--- config.mk ---
export PLATFORM = ihp-sg13g2
export DESIGN_NAME = cmov_commit_pipe_flat
export DESIGN_NICKNAME = d
export VERILOG_FILES = /design/src/rtl/cmov_commit_if.sv /design/src/rtl/cmov_commit_pipe.sv /design/src/flat_wrapper.sv
export SDC_FILE = /design/constraint.sdc
export NUM_CORES = 1
export LEC_CHECK = 0
export BUFFER_PORTS_ARGS = -buffer_cell sg13g2_buf_4
export CAP_MARGIN = 30
export CELL_PAD_IN_SITES_DETAIL_PLACEMENT = 1
export CELL_PAD_IN_SITES_GLOBAL_PLACEMENT = 1
export CORE_ASPECT_RATIO = 1.75
export CORE_UTILIZATION = 37
export DETAILED_ROUTE_END_ITERATION = 6
export GPL_TIMING_DRIVEN = 0
export PLACE_DENSITY = 0.82
export SLEW_MARGIN = 20
export SYNTH_ARGS = -nofsm -noshare
export SYNTH_HDL_FRONTEND = slang
export SYNTH_SLANG_ARGS = --single-unit
--- constraint.sdc ---
create_clock -name Clk -period 1.2 [get_ports Clk]
set_input_delay 0.24 -clock Clk [delete_from_list [all_inputs] [get_ports Clk]]
set_output_delay 0.24 -clock Clk [all_outputs]
set_load 0.1 [all_outputs]
--- src/rtl/cmov_commit_if.sv ---
// cmov_commit_if: EX-stage inputs, hazard controls and pipeline outputs of cmov_commit_pipe (master drives EX/hazard side, slave is the pipe; CMOV_STATS_EN adds counter outputs)
interface cmov_commit_if #(
  parameter int DATA_W = 32,
  parameter int REG_AW = 5
);
  logic              in_valid;
  logic              in_reg_write;
  logic              in_is_cmov;
  logic              in_movz;
  logic [REG_AW-1:0] in_rd;
  logic [DATA_W-1:0] in_rs_val;
  logic [DATA_W-1:0] in_rt_val;
  logic [DATA_W-1:0] in_result;
  logic              stall;
  logic              flush;
  logic              mem_we;
  logic [REG_AW-1:0] mem_rd;
  logic [DATA_W-1:0] mem_data;
  logic              wb_we;
  logic [REG_AW-1:0] wb_rd;
  logic [DATA_W-1:0] wb_data;
`ifdef CMOV_STATS_EN
  logic [31:0]       cmov_taken_cnt;
  logic [31:0]       cmov_squash_cnt;
  modport master (
    output in_valid, in_reg_write, in_is_cmov, in_movz, in_rd, in_rs_val, in_rt_val, in_result, stall, flush,
    input  mem_we, mem_rd, mem_data, wb_we, wb_rd, wb_data, cmov_taken_cnt, cmov_squash_cnt
  );
  modport slave (
    input  in_valid, in_reg_write, in_is_cmov, in_movz, in_rd, in_rs_val, in_rt_val, in_result, stall, flush,
    output mem_we, mem_rd, mem_data, wb_we, wb_rd, wb_data, cmov_taken_cnt, cmov_squash_cnt
  );
`else
  modport master (
    output in_valid, in_reg_write, in_is_cmov, in_movz, in_rd, in_rs_val, in_rt_val, in_result, stall, flush,
    input  mem_we, mem_rd, mem_data, wb_we, wb_rd, wb_data
  );
  modport slave (
    input  in_valid, in_reg_write, in_is_cmov, in_movz, in_rd, in_rs_val, in_rt_val, in_result, stall, flush,
    output mem_we, mem_rd, mem_data, wb_we, wb_rd, wb_data
  );
`endif
endinterface

--- src/rtl/cmov_commit_pipe.sv ---
// cmov_commit_pipe: resolves MOVZ/MOVN, carries result through EX/MEM and MEM/WB (ports: Clk, Rst, bus slave with EX inputs, stall/flush, mem_* taps, wb_* write port; CMOV_STATS_EN adds taken/squash counters)
module cmov_commit_pipe #(
  parameter int DATA_W = 32,
  parameter int REG_AW = 5
) (
  input logic         Clk,
  input logic         Rst,
  cmov_commit_if.slave bus
);
  logic              cond;
  logic              eff_we;
  logic [DATA_W-1:0] eff_data;
  always_comb begin
    cond     = (bus.in_rt_val == '0) ~^ bus.in_movz;
    eff_we   = bus.in_valid & bus.in_reg_write & (bus.in_is_cmov ? cond : 1'b1) & (bus.in_rd != '0);
    eff_data = bus.in_is_cmov ? bus.in_rs_val : bus.in_result;
  end
  always_ff @(posedge Clk) begin
    if (Rst || bus.flush) begin
      bus.mem_we   <= 1'b0;
      bus.mem_rd   <= '0;
      bus.mem_data <= '0;
    end else if (!bus.stall) begin
      bus.mem_we   <= eff_we;
      bus.mem_rd   <= bus.in_rd;
      bus.mem_data <= eff_data;
    end
  end
  // a stall bubbles MEM/WB but keeps its address/data so only we drops
  always_ff @(posedge Clk) begin
    if (Rst) begin
      bus.wb_we   <= 1'b0;
      bus.wb_rd   <= '0;
      bus.wb_data <= '0;
    end else if (bus.stall) begin
      bus.wb_we   <= 1'b0;
    end else begin
      bus.wb_we   <= bus.mem_we;
      bus.wb_rd   <= bus.mem_rd;
      bus.wb_data <= bus.mem_data;
    end
  end
`ifdef CMOV_STATS_EN
  logic [31:0] taken_cnt;
  logic [31:0] squash_cnt;
  logic        cmov_cap;
  always_comb cmov_cap = bus.in_valid & bus.in_reg_write & bus.in_is_cmov & ~bus.stall & ~bus.flush;
  always_ff @(posedge Clk) begin
    if (Rst) begin
      taken_cnt  <= '0;
      squash_cnt <= '0;
    end else if (cmov_cap) begin
      taken_cnt  <= taken_cnt + {31'd0, cond};
      squash_cnt <= squash_cnt + {31'd0, ~cond};
    end
  end
  assign bus.cmov_taken_cnt  = taken_cnt;
  assign bus.cmov_squash_cnt = squash_cnt;
`endif
endmodule

--- src/flat_wrapper.sv ---
// flat-port wrapper written by rule: the top's interface ports become plain ports
module cmov_commit_pipe_flat 
#(
  parameter int DATA_W = 32,
  parameter int REG_AW = 5
)
  (Clk, Rst, bus_in_valid, bus_in_reg_write, bus_in_is_cmov, bus_in_movz, bus_in_rd, bus_in_rs_val, bus_in_rt_val, bus_in_result, bus_stall, bus_flush, bus_mem_we, bus_mem_rd, bus_mem_data, bus_wb_we, bus_wb_rd, bus_wb_data);
  cmov_commit_if #(.DATA_W(DATA_W), .REG_AW(REG_AW)) bus_i ();
  input logic Clk;
  input logic Rst;
  input wire logic [$bits(bus_i.in_valid)-1:0] bus_in_valid;
  input wire logic [$bits(bus_i.in_reg_write)-1:0] bus_in_reg_write;
  input wire logic [$bits(bus_i.in_is_cmov)-1:0] bus_in_is_cmov;
  input wire logic [$bits(bus_i.in_movz)-1:0] bus_in_movz;
  input wire logic [$bits(bus_i.in_rd)-1:0] bus_in_rd;
  input wire logic [$bits(bus_i.in_rs_val)-1:0] bus_in_rs_val;
  input wire logic [$bits(bus_i.in_rt_val)-1:0] bus_in_rt_val;
  input wire logic [$bits(bus_i.in_result)-1:0] bus_in_result;
  input wire logic [$bits(bus_i.stall)-1:0] bus_stall;
  input wire logic [$bits(bus_i.flush)-1:0] bus_flush;
  output wire logic [$bits(bus_i.mem_we)-1:0] bus_mem_we;
  output wire logic [$bits(bus_i.mem_rd)-1:0] bus_mem_rd;
  output wire logic [$bits(bus_i.mem_data)-1:0] bus_mem_data;
  output wire logic [$bits(bus_i.wb_we)-1:0] bus_wb_we;
  output wire logic [$bits(bus_i.wb_rd)-1:0] bus_wb_rd;
  output wire logic [$bits(bus_i.wb_data)-1:0] bus_wb_data;
  assign bus_i.in_valid = bus_in_valid;
  assign bus_i.in_reg_write = bus_in_reg_write;
  assign bus_i.in_is_cmov = bus_in_is_cmov;
  assign bus_i.in_movz = bus_in_movz;
  assign bus_i.in_rd = bus_in_rd;
  assign bus_i.in_rs_val = bus_in_rs_val;
  assign bus_i.in_rt_val = bus_in_rt_val;
  assign bus_i.in_result = bus_in_result;
  assign bus_i.stall = bus_stall;
  assign bus_i.flush = bus_flush;
  assign bus_mem_we = bus_i.mem_we;
  assign bus_mem_rd = bus_i.mem_rd;
  assign bus_mem_data = bus_i.mem_data;
  assign bus_wb_we = bus_i.wb_we;
  assign bus_wb_rd = bus_i.wb_rd;
  assign bus_wb_data = bus_i.wb_data;
  cmov_commit_pipe #(.DATA_W(DATA_W), .REG_AW(REG_AW)) u_core (.Clk(Clk), .Rst(Rst), .bus(bus_i));
endmodule
==> metrics.md, run 1 <==
| Metric | Value |
|---|---|
| Run status | finished with violations |
| Failing checks | fanout limit |
| Post-CTS Setup Bufs | 0 |
| Filler cell count in the final layout | between 1000 and 1500 |
| Distinct cell type count after synthesis | 22 |
| Antenna violations before repair | 0 |
| MaxCap Viol Count | 0 |
| Total wire length after detailed routing | between 15 and 20 mm |
| Clock root buffer master | sg13g2_buf_8 |
| Highest-utilization routing layer at the global route stage | Metal2 |
| Mux contribution to synthesized area | 0.0860 |
| Total number of placement rows | 46 |
| Main combinational cell family by area after synthesis | simple AND/OR/NAND/NOR gates |
| Number of design rule violations left after detail routing | 0 |
| Synth top area share | 0.551 |
| Post-cts gate resize count | 0 |
| Biggest area consumer among synthesized cells | sg13g2_dfrbpq_1 |
| Clk sinks | 76 |
| Number of storage elements in the synthesis netlist | 76 |
| Summed instance area of the synthesized netlist | between 6000 and 7000 um^2 |
| Placed Instances | around 670 |
| Dominant cells by area after synthesis | sg13g2_dfrbpq_1 55%, sg13g2_nand2b_1 9.9%, sg13g2_mux2_1 8.6%, sg13g2_a21oi_1 5.6%, sg13g2_nand2_1 4.7% |
| Setup TNS after final layout | 0 ps |
| Post-detailed-placement cell area | a little over 10000 um^2 |
| H-tree Lvls | 4 |
| Maximum ir drop on the vdd rail | 8.60 mV |
| GPL Wtd Cong | around 0.60 |
| GR Util Metal4 | 0 |
| Initial Utilization | 0.382 |
| Critical Path Fanout Max | 8 |
| Static leakage power | between 0.4 and 0.5 uW |
| Tap cell instance count | 0 |
| Slew Limit Headroom | 0.900 |
| Simple-gate portion of the synthesized area | 0.223 |
| Required arrival time at the worst endpoint | 1370 ps |
| Worst-path cell chain | buf_2 > buf_4 > buf_1 > buf_2 > buf_1 > nand2b_1 > a21oi_1 |
| Number of global-route vias before repair | 3813 |
| Amount of wire on Metal3 after detailed routing | approximately 7.4 mm |
| CORE AREA | around 18000 um^2 |
| Synthesized-area fraction occupied by ao, oa, aoi and oai cells | 0.102 |
| Half-perimeter wire length after placement | about 17 mm |
| Pwr Total | between 7000 and 8000 uW |
| Length of the first detailed-routing pass in iterations | 4 |
| Worst-Margin Slew | ~250 ps |
| Top-level I/O count | approximately 190 |
| Die area | 29300 um^2 |
| Max-fanout violation count | 1 |
| Post-layout min period | 986 ps |
| Worst skew pair latency | 290 ps |
| Count of placed standard cells in the final layout, fillers left out | 689 |
| Total global-route track usage | 0.0939 |
| Number of DRC markers after the initial detailed-route iteration | 160 |
| Clock-pin transition on the worst setup and hold timing paths | about 30 ps |
| Worst stage delay on the critical path | 200 ps |
| Placement Setup Slack | -141 ps |
| Hold/Removal Path Class | input port to flop |
| CP startpoint kind | input port |
| Number of diodes added for antenna fixing | 0 |
| Crit path max-delay family | buffers and inverters |
| Sequential area share after synthesis | 0.551 |
| Final worst clock skew | 2.85 ps |
| Reg2Reg Depth | 4 |
| Ratio of cells with drive above 1 in the final layout | 0.319 |
| Maximum operating frequency | ~1000 MHz |
| GR Util Metal3 | 0.125 |
| Routed wirelength normalized by instance count | around 29 um |
| Antenna Nets Post-Route | 0 |
| Number of buffer and inverter stages on the critical path | 5 |
| Global-route track usage on Metal2 | 0.272 |
| Number of instances on the worst hold path | 3 |
| TritonCTS clock tree | built |
| Number of buffers inserted by port buffering | 182 |
| Count of yosys warnings during synthesis | 1 |
| Average via count per standard cell | approximately 5.1 |
| Largest net degree at the start of global routing | 17 |
| Worst setup EP type | flop |
| Total via count in the routed design | approximately 3500 |
| Worst endpoint data arrival time | approximately 1200 ps |
| Overall die height | about 210 um |
| Unrepaired setup endpoints after global routing | no |
| Cts-stage hold buffer count | 0 |
| Most used cells in the layout excluding fill and tap cells | 183 x sg13g2_buf_4, 76 x sg13g2_dfrbpq_1, 76 x sg13g2_tiehi |
| Mapped Cells | around 380 |
| Slowest cell on the critical path | sg13g2_buf_1 |
| Startpoint-to-endpoint class of the critical path | input port to flop |
| Most frequent standard cell in the layout excluding fill and tap cells | sg13g2_buf_4 |
| Global-route wire length before repair | around 29 mm |
| Metal2 routed wirelength after detailed routing | 11.8 mm |
| Final critical-path share of the clock period | 0.821 |
| Amount of wire on Metal4 after detailed routing | ~520 um |
| Final std cell area, no fill | 10900 um^2 |
| Area growth, synth to finish | 61.5% |
| Width of the die | 137 um |
| Final critical-path setup slack | 214 ps |
| Xor and xnor area share after synthesis | 0 |
| # setup viols final | 0 |
| Post-synthesis area per instance | 17.6 um^2 |
| Total clock buffers created by CTS | 17 |
| Final Hold Vio Count | 0 |
| Buffer levels on the longest clock path | 2 |
| Number of nets at the end of the flow | roughly 800 |
| Number of stages on the worst setup path | 7 |
| Max-slew violation total from the final report | 0 |
| Total power per unit cell area | 669 nW/um^2 |
| Leftover overflow at the end of global routing | 0 |
## synthesized netlist by cell type
cell             number
sg13g2_nor4_1         2
sg13g2_dfrbpq_1      76
sg13g2_o21ai_1       34
sg13g2_nand3b_1       1
sg13g2_nand2b_1      74
sg13g2_tiehi          1
sg13g2_buf_4          1
sg13g2_inv_1          1
sg13g2_buf_1         15
sg13g2_and3_1         1
sg13g2_and4_1         1
sg13g2_nor4_2         7
sg13g2_buf_2         13
sg13g2_nor2_1        33
sg13g2_nand4_1        2
sg13g2_nor3_1         1
sg13g2_or2_1          1
sg13g2_nor2b_1        1
sg13g2_nand2_1       44
sg13g2_mux2_1        32
sg13g2_a21oi_1       42
sg13g2_or4_1          1
## routing by layer
metal | share of wire | up-vias
Metal1 | - | 1884
Metal2 | 0.60 | 1553
Metal3 | 0.38 | 60
Metal4 | 0.026 | 0
Metal5 | 0 | -
## flip-flops by register name (all words and copies together) (netlist names)
signal / flops
u_core.bus.wb_we: 1
u_core.bus.wb_rd: 5
u_core.bus.wb_data: 32
u_core.bus.mem_data: 32
u_core.bus.mem_we: 1
u_core.bus.mem_rd: 5
## power breakdown
part | switching (uW) | internal (uW) | total, uW
Sequential | 36.7 | 3530 | 3560
Combinational | 521 | 396 | 918
Clock | 818 | 2000 | 2820
Total | 1380 | 5920 | 7300
## metrics by stage
stage                     hold slack, ps  utilization
final                                129        0.616
after floorplan                      355            -
after CTS                            117        0.616
after global routing                 117        0.616
after detailed placement             297        0.572
after global placement               289        0.562
## worst reg2reg max path, delay by kind of cell (launching register included)
kind | cells | stage delay [ps]
AO/OA/AOI/OAI | 1 | 40
flip-flops | 1 | 200
AND/OR/NAND/NOR | 3 | 380
## worst paths after layout
path / slack (ps) / end / from
hold reg to reg: 300 / u_core.bus.wb_rd[0]$_SDFFE_PP0N_ / u_core.bus.wb_rd[0]$_SDFFE_PP0N_
setup / recovery: 210 / u_core.bus.wb_data[20]$_SDFFE_PP0N_ / bus_stall
hold / removal: 130 / u_core.bus.mem_rd[4]$_SDFFE_PP0N_ / bus_in_rd[4]
setup reg to reg: 450 / u_core.bus.mem_we$_SDFFE_PP0N_ / u_core.bus.mem_we$_SDFFE_PP0N_
## logic make-up (layout without fill, tap and decap cells)
family,count (synthesis),after routing
flops,76,76
mux,32,32
buf+inv,30,260
compound gates,76,76
simple gates,169,169
other cells,1,76
## layout make-up
| type | count | area [um^2] | share of cell area |
|---|---|---|---|
| Buffer | 29 | 241 | 0.0221 |
| Clock buffer | 17 | 749 | 0.0687 |
| Clock inverter | 4 | 21.8 | 0.00200 |
| Inverter | 1 | 5.44 | 0.000499 |
| Multi-Input combinational cell | 277 | 2780 | 0.255 |
| Sequential cell | 76 | 3720 | 0.341 |
| Tie cell | 76 | 552 | 0.0506 |
| Timing Repair Buffer | 209 | 2840 | 0.260 |
Power figures use the tool's default switching activity.
==> run 2: changes to the inputs <==
CORE_UTILIZATION = 34   (was 37)
PLACE_DENSITY = 0.8   (was 0.82)
clock period = 0.87 ns   (was 1.2 ns; I/O delays follow)
==> run 2 against run 1 <==
The run still ends with fanout limit unresolved. Sequential power up 38%. Critical endpoint is now bus_wb_data[0]. Sequential cell count unchanged. Cell count up 1.6%. First-iteration DRC count down 11%. Die area up 6.9%. Largest power group unchanged. Worst hold slack worse by 68 ps. Clock skew about the same. Via count up 1.3%. Worst setup slack worse by 170 ps.
==> metrics.md, run 2 (synthesis results as in run 1) <==
| Metric | Value |
|---|---|
| Clock root buffer master | sg13g2_buf_8 |
| Amount of wire on Metal3 after detailed routing | approximately 8 mm |
| Total number of placement rows | between 40 and 50 |
| Worst setup EP type | primary output |
| Final worst clock skew | roughly 3.1 ps |
| Width of the die | approximately 140 um |
| CP startpoint kind | flop |
| Slew Limit Headroom | 0.917 |
| Buffer levels on the longest clock path | 2 |
| Setup TNS after final layout | 0 ps |
| Number of buffers inserted by port buffering | 182 |
| Metal2 routed wirelength after detailed routing | about 12 mm |
| Leftover overflow at the end of global routing | 0 |
| Global-route wire length before repair | 29.7 mm |
| GPL Wtd Cong | approximately 0.62 |
| Total wire length after detailed routing | roughly 20 mm |
| Biggest registers after layout | u_core.bus.mem_data: 32 flops, u_core.bus.wb_data: 32 flops |
| Most frequent standard cell in the layout excluding fill and tap cells | sg13g2_buf_4 |
| Initial Utilization | 0.351 |
| Total power per unit cell area | 899 nW/um^2 |
| Half-perimeter wire length after placement | 16.8 mm |
| Placement Setup Slack | -413 ps |
| H-tree Lvls | 4 |
| Final critical-path share of the clock period | 0.954 |
| Tap cell instance count | 0 |
| TritonCTS clock tree | built |
| Static leakage power | between 0.5 and 0.6 uW |
| Failing checks | fanout limit |
| Average via count per standard cell | approximately 5.1 |
| Die area | 31300 um^2 |
| Routed wirelength normalized by instance count | approximately 29 um |
| Startpoint-to-endpoint class of the critical path | flop to primary output |
| Run status | finished with violations |
| Final critical-path setup slack | about 40 ps |
| Largest net degree at the start of global routing | 17 |
| Total clock buffers created by CTS | 17 |
| Max-fanout violation count | 1 |
| Overall die height | 221 um |
| Cts-stage hold buffer count | 0 |
| Antenna Nets Post-Route | 0 |
| Number of diodes added for antenna fixing | 0 |
| Total global-route track usage | 0.0888 |
| Worst stage delay on the critical path | 190 ps |
| Number of buffer and inverter stages on the critical path | 1 |
| Crit path max-delay family | flip-flops |
| Total via count in the routed design | 3543 |
| Hold/Removal Path Class | input port to flop |
| Required arrival time at the worst endpoint | 700 ps |
| Worst-Margin Slew | 207 ps |
| Post-layout min period | slightly above 800 ps |
| MaxCap Viol Count | 0 |
| Maximum ir drop on the vdd rail | 11.7 mV |
| Max-slew violation total from the final report | 0 |
| Maximum operating frequency | 1200 MHz |
| Top-level I/O count | around 190 |
| Clk sinks | 76 |
| Final Hold Vio Count | 0 |
| Number of design rule violations left after detail routing | 0 |
| Number of global-route vias before repair | 3909 |
| Critical Path Fanout Max | 2 |
| Most used cells in the layout excluding fill and tap cells | 124 x sg13g2_buf_4, 76 x sg13g2_tiehi, 74 x sg13g2_nand2b_1 |
| Number of DRC markers after the initial detailed-route iteration | around 140 |
| Area growth, synth to finish | 71.7% |
| Length of the first detailed-routing pass in iterations | 4 |
| Worst skew pair latency | roughly 290 ps |
| Worst-path cell chain | buf_4 |
| # setup viols final | 0 |
| Ratio of cells with drive above 1 in the final layout | 0.351 |
| Worst endpoint data arrival time | between 600 and 700 ps |
| Amount of wire on Metal4 after detailed routing | roughly 140 um |
| Post-Route Hold Slack | roughly 62 ps |
| Clock-pin transition on the worst setup and hold timing paths | 30 ps |
| Number of nets at the end of the flow | roughly 800 |
| Antenna violations before repair | 0 |
| CORE AREA | 19200 um^2 |
| Slowest cell on the critical path | sg13g2_dfrbpq_1 |
==> run 2: cell types whose count changed in the layout (fill, tap and decap cells not counted) <==
cell and change:
sg13g2_buf_4 -59, sg13g2_buf_2 +16, sg13g2_dfrbpq_1 -8, sg13g2_dfrbpq_2 +8, sg13g2_buf_1 -7, sg13g2_buf_8 +61
==> run 2: final timing paths <==
path	slack (ps)	depth (start not counted)	start	to
setup reg to reg	130	4	u_core.bus.mem_we$_SDFFE_PP0N_	u_core.bus.mem_we$_SDFFE_PP0N_
hold / removal	60	3	bus_in_rd[1]	u_core.bus.mem_rd[1]$_SDFFE_PP0N_
hold reg to reg	300	2	u_core.bus.wb_data[21]$_SDFFE_PP0N_	u_core.bus.wb_data[21]$_SDFFE_PP0N_
setup / recovery	40	1	u_core.bus.wb_data[0]$_SDFFE_PP0N_	bus_wb_data[0]
==> run 2: metal layers <==
metal,GRT usage,part of all wire,vias up
Metal1,-,-,1899
Metal2,0.240,0.59,1614
Metal3,0.127,0.40,30
Metal4,0,0.0069,0
Metal5,0,0,-
==> run 2: worst reg2reg max path, stage delays in order, from the launching register on <==
cell and delay, ps:
sg13g2_dfrbpq_2 200, sg13g2_nand2_1 100, sg13g2_and3_1 110, sg13g2_o21ai_1 40
sg13g2_and4_1 170
==> run 2: power breakdown <==
part | internal, uW | switching, uW
logic | 640 | 723
clock network | 2900 | 1230
registers | 4870 | 65.5
==> run 2: final cells by class <==
class / instances / area [um^2]
timing repair buffer: 209 / 3430
fill: 1246 / 7650
inverter: 1 / 5.44
sequential: 76 / 3740
clock inverter: 4 / 21.8
clock buffer: 28 / 829
buffer: 29 / 241
multi-input combinational: 277 / 2780
tie: 76 / 552
==> run 2: stage by stage <==
stage                     power [uW]  cells   util  area (um^2)
final                          10400    700  0.603        11600
after global routing           10700    700  0.603        11600
after detailed placement        6220    668  0.527        10100
after CTS                      10400    700  0.583        11200
after global placement          6160    641  0.517         9940
after floorplan                 5670    459      -         7300
==> run 2: repair_timing <==
action	CTS	global route
cloned	0	0
gates resized for setup	33	55
setup endpoints to repair	68	80
setup buffers	0	0
==> run 3: changes to the inputs <==
CORE_ASPECT_RATIO = 0.8   (was 1.75)
SLEW_MARGIN = not set   (was 20)
==> run 3 against run 2 <==
The run still ends with fanout limit unresolved. Wire length grew 3.1%. Sequential share of layout area grew 0.051 points. Worst hold slack gained 9.4 ps. Cell count is the same. Worst setup slack lost 13 ps. Non-clock buffer count is the same. First-iteration DRC count shrank 9.9%. Clock skew grew 0.56 ps. Power is essentially flat. Highest routed layer unchanged.
==> metrics.md, run 3 (synthesis results as in run 1) <==
| Metric | Value |
|---|---|
| Crit path max-delay family | flip-flops |
| Startpoint-to-endpoint class of the critical path | flop to primary output |
| Slew Limit Headroom | 0.913 |
| Post-layout min period | about 840 ps |
| Half-perimeter wire length after placement | 16.9 mm |
| CORE AREA | roughly 19000 um^2 |
| Worst-Margin Slew | between 200 and 250 ps |
| Worst skew pair latency | 290 ps |
| Final critical-path share of the clock period | 0.969 |
| Width of the die | about 190 um |
| Final worst clock skew | 3.70 ps |
| Placed Instances | approximately 670 |
| Clock-pin transition on the worst setup and hold timing paths | roughly 30 ps |
| Run status | finished with violations |
| Switching share of power | 0.193 |
| Number of buffer and inverter stages on the critical path | 1 |
| MaxCap Viol Count | 0 |
| Clk sinks | 76 |
| # setup viols final | 0 |
| Reg2Reg Depth | 4 |
| Count of placed standard cells in the final layout, fillers left out | 700 |
| Total wire length after detailed routing | 21.0 mm |
| Buffer levels on the longest clock path | 2 |
| Setup TNS after final layout | 0 ps |
| Number of global-route vias before repair | around 4000 |
| Cts-stage hold buffer count | 0 |
| Ratio of cells with drive above 1 in the final layout | 0.357 |
| Maximum operating frequency | roughly 1200 MHz |
| Worst endpoint data arrival time | between 600 and 700 ps |
| TritonCTS clock tree | built |
| Average via count per standard cell | 5.09 |
| Number of stages on the worst setup path | 1 |
| Failing checks | fanout limit |
| Hold/Removal Path Class | input port to flop |
| Static leakage power | approximately 0.52 uW |
| Number of DRC markers after the initial detailed-route iteration | ~130 |
| Internal power component | between 8000 and 9000 uW |
| Total number of placement rows | 32 |
| Post-CTS Setup Bufs | 0 |
| Worst stage delay on the critical path | 200 ps |
| Maximum ir drop on the vdd rail | ~9.4 mV |
| Most used cells in the layout excluding fill and tap cells | 131 x sg13g2_buf_4, 76 x sg13g2_tiehi, 74 x sg13g2_nand2b_1 |
| Number of nets at the end of the flow | around 800 |
| Flop pwr share | 0.474 |
| CP startpoint kind | flop |
| Number of instances on the worst hold path | 3 |
| Final std cell area, no fill | about 12000 um^2 |
| Number of buffers inserted by port buffering | approximately 180 |
| Biggest registers after layout | u_core.bus.mem_data: 32 flops, u_core.bus.wb_data: 32 flops |
| CP Launch Point | u_core.bus.wb_rd[4]$_SDFFE_PP0N_ |
| Post-detailed-placement cell area | 10100 um^2 |
| Max-slew violation total from the final report | 0 |
| Global-route wire length before repair | approximately 30 mm |
| Startpoint of the tightest hold check path | bus_in_rd[1] |
| Total global-route track usage | 0.0889 |
| Routed wirelength normalized by instance count | 30.0 um |
| Clock root buffer master | sg13g2_buf_8 |
| Number of diodes added for antenna fixing | 0 |
| H-tree Lvls | 4 |
| Critical Path Fanout Max | 2 |
| Most frequent standard cell in the layout excluding fill and tap cells | sg13g2_buf_4 |
| Max-fanout violation count | 1 |
| Clock network fraction of total power | 0.395 |
| Length of the first detailed-routing pass in iterations | 4 |
| Antenna violations before repair | 0 |
| Total power per unit cell area | 900 nW/um^2 |
| Switching component of the power | 2010 uW |
| Tap cell instance count | 0 |
| Initial Utilization | 0.356 |
| Post-Route Hold Slack | 71.2 ps |
| Worst-path cell chain | buf_4 |
| Top-level I/O count | 185 |
| Leftover overflow at the end of global routing | 0 |
| Number of design rule violations left after detail routing | 0 |
| Die area | just over 30000 um^2 |
| Slowest cell on the critical path | sg13g2_dfrbpq_1 |
| Overall die height | roughly 160 um |
| FF-to-FF Start | u_core.bus.mem_we$_SDFFE_PP0N_ |
| Area growth, synth to finish | 71.5% |
| GPL Wtd Cong | approximately 0.55 |
| Antenna Nets Post-Route | 0 |
| Total clock buffers created by CTS | 17 |
| Required arrival time at the worst endpoint | around 700 ps |
| Total via count in the routed design | about 3600 |
| Worst setup EP type | primary output |
| Combinational group share of total power | 0.132 |
| Final Hold Vio Count | 0 |
| Largest net degree at the start of global routing | 17 |
| Filler cell count in the final layout | approximately 1200 |
[run 3: power groups by stage]
stage	logic, uW	clock network, uW	registers, uW
after floorplan	369	0	5300
after global placement	1210	0	4950
after detailed placement	1270	0	4960
after CTS	1320	4180	4920
after global routing	1460	4330	4950
final	1370	4110	4940
[run 3: metrics by stage]
step / power, uW / util / setup WS (ps)
final: 10400 / 0.610 / 27.0
after global placement: 6160 / 0.524 / -142
after global routing: 10700 / 0.610 / -0.434
after detailed placement: 6220 / 0.534 / -445
after CTS: 10400 / 0.592 / 0.479
after floorplan: 5670 / - / 15.8
[run 3: final cells by class]
cell class | count | area (um^2) | area share
plain buffers | 29 | 245 | 0.0211
clock buffers | 28 | 829 | 0.0716
clock inverters | 4 | 21.8 | 0.00188
inverters | 1 | 5.44 | 0.000470
repair buffers | 209 | 3420 | 0.295
tie cells | 76 | 552 | 0.0476
flip-flops and latches | 76 | 3740 | 0.323
multi-input cells | 277 | 2780 | 0.240
[run 3: path summary, 6_finish.rpt]
kind / to / slack, ps
worst max-delay path: bus_wb_rd[4] / 30
worst min-delay path: u_core.bus.mem_rd[1]$_SDFFE_PP0N_ / 70
worst max register to register: u_core.bus.mem_we$_SDFFE_PP0N_ / 110
worst min register to register: u_core.bus.wb_data[25]$_SDFFE_PP0N_ / 300
[run 3: repair_timing]
action,CTS,global route
pin swaps,0,0
gates resized for setup,37,54
endpoints found under the setup margin,84,78
[run 3: metal layers]
layer,share of wire,wire (um),track usage
Metal2,0.58,12200,0.229
Metal3,0.41,8560,0.135
Metal4,0.011,223,0.000284
Metal5,0,0,0
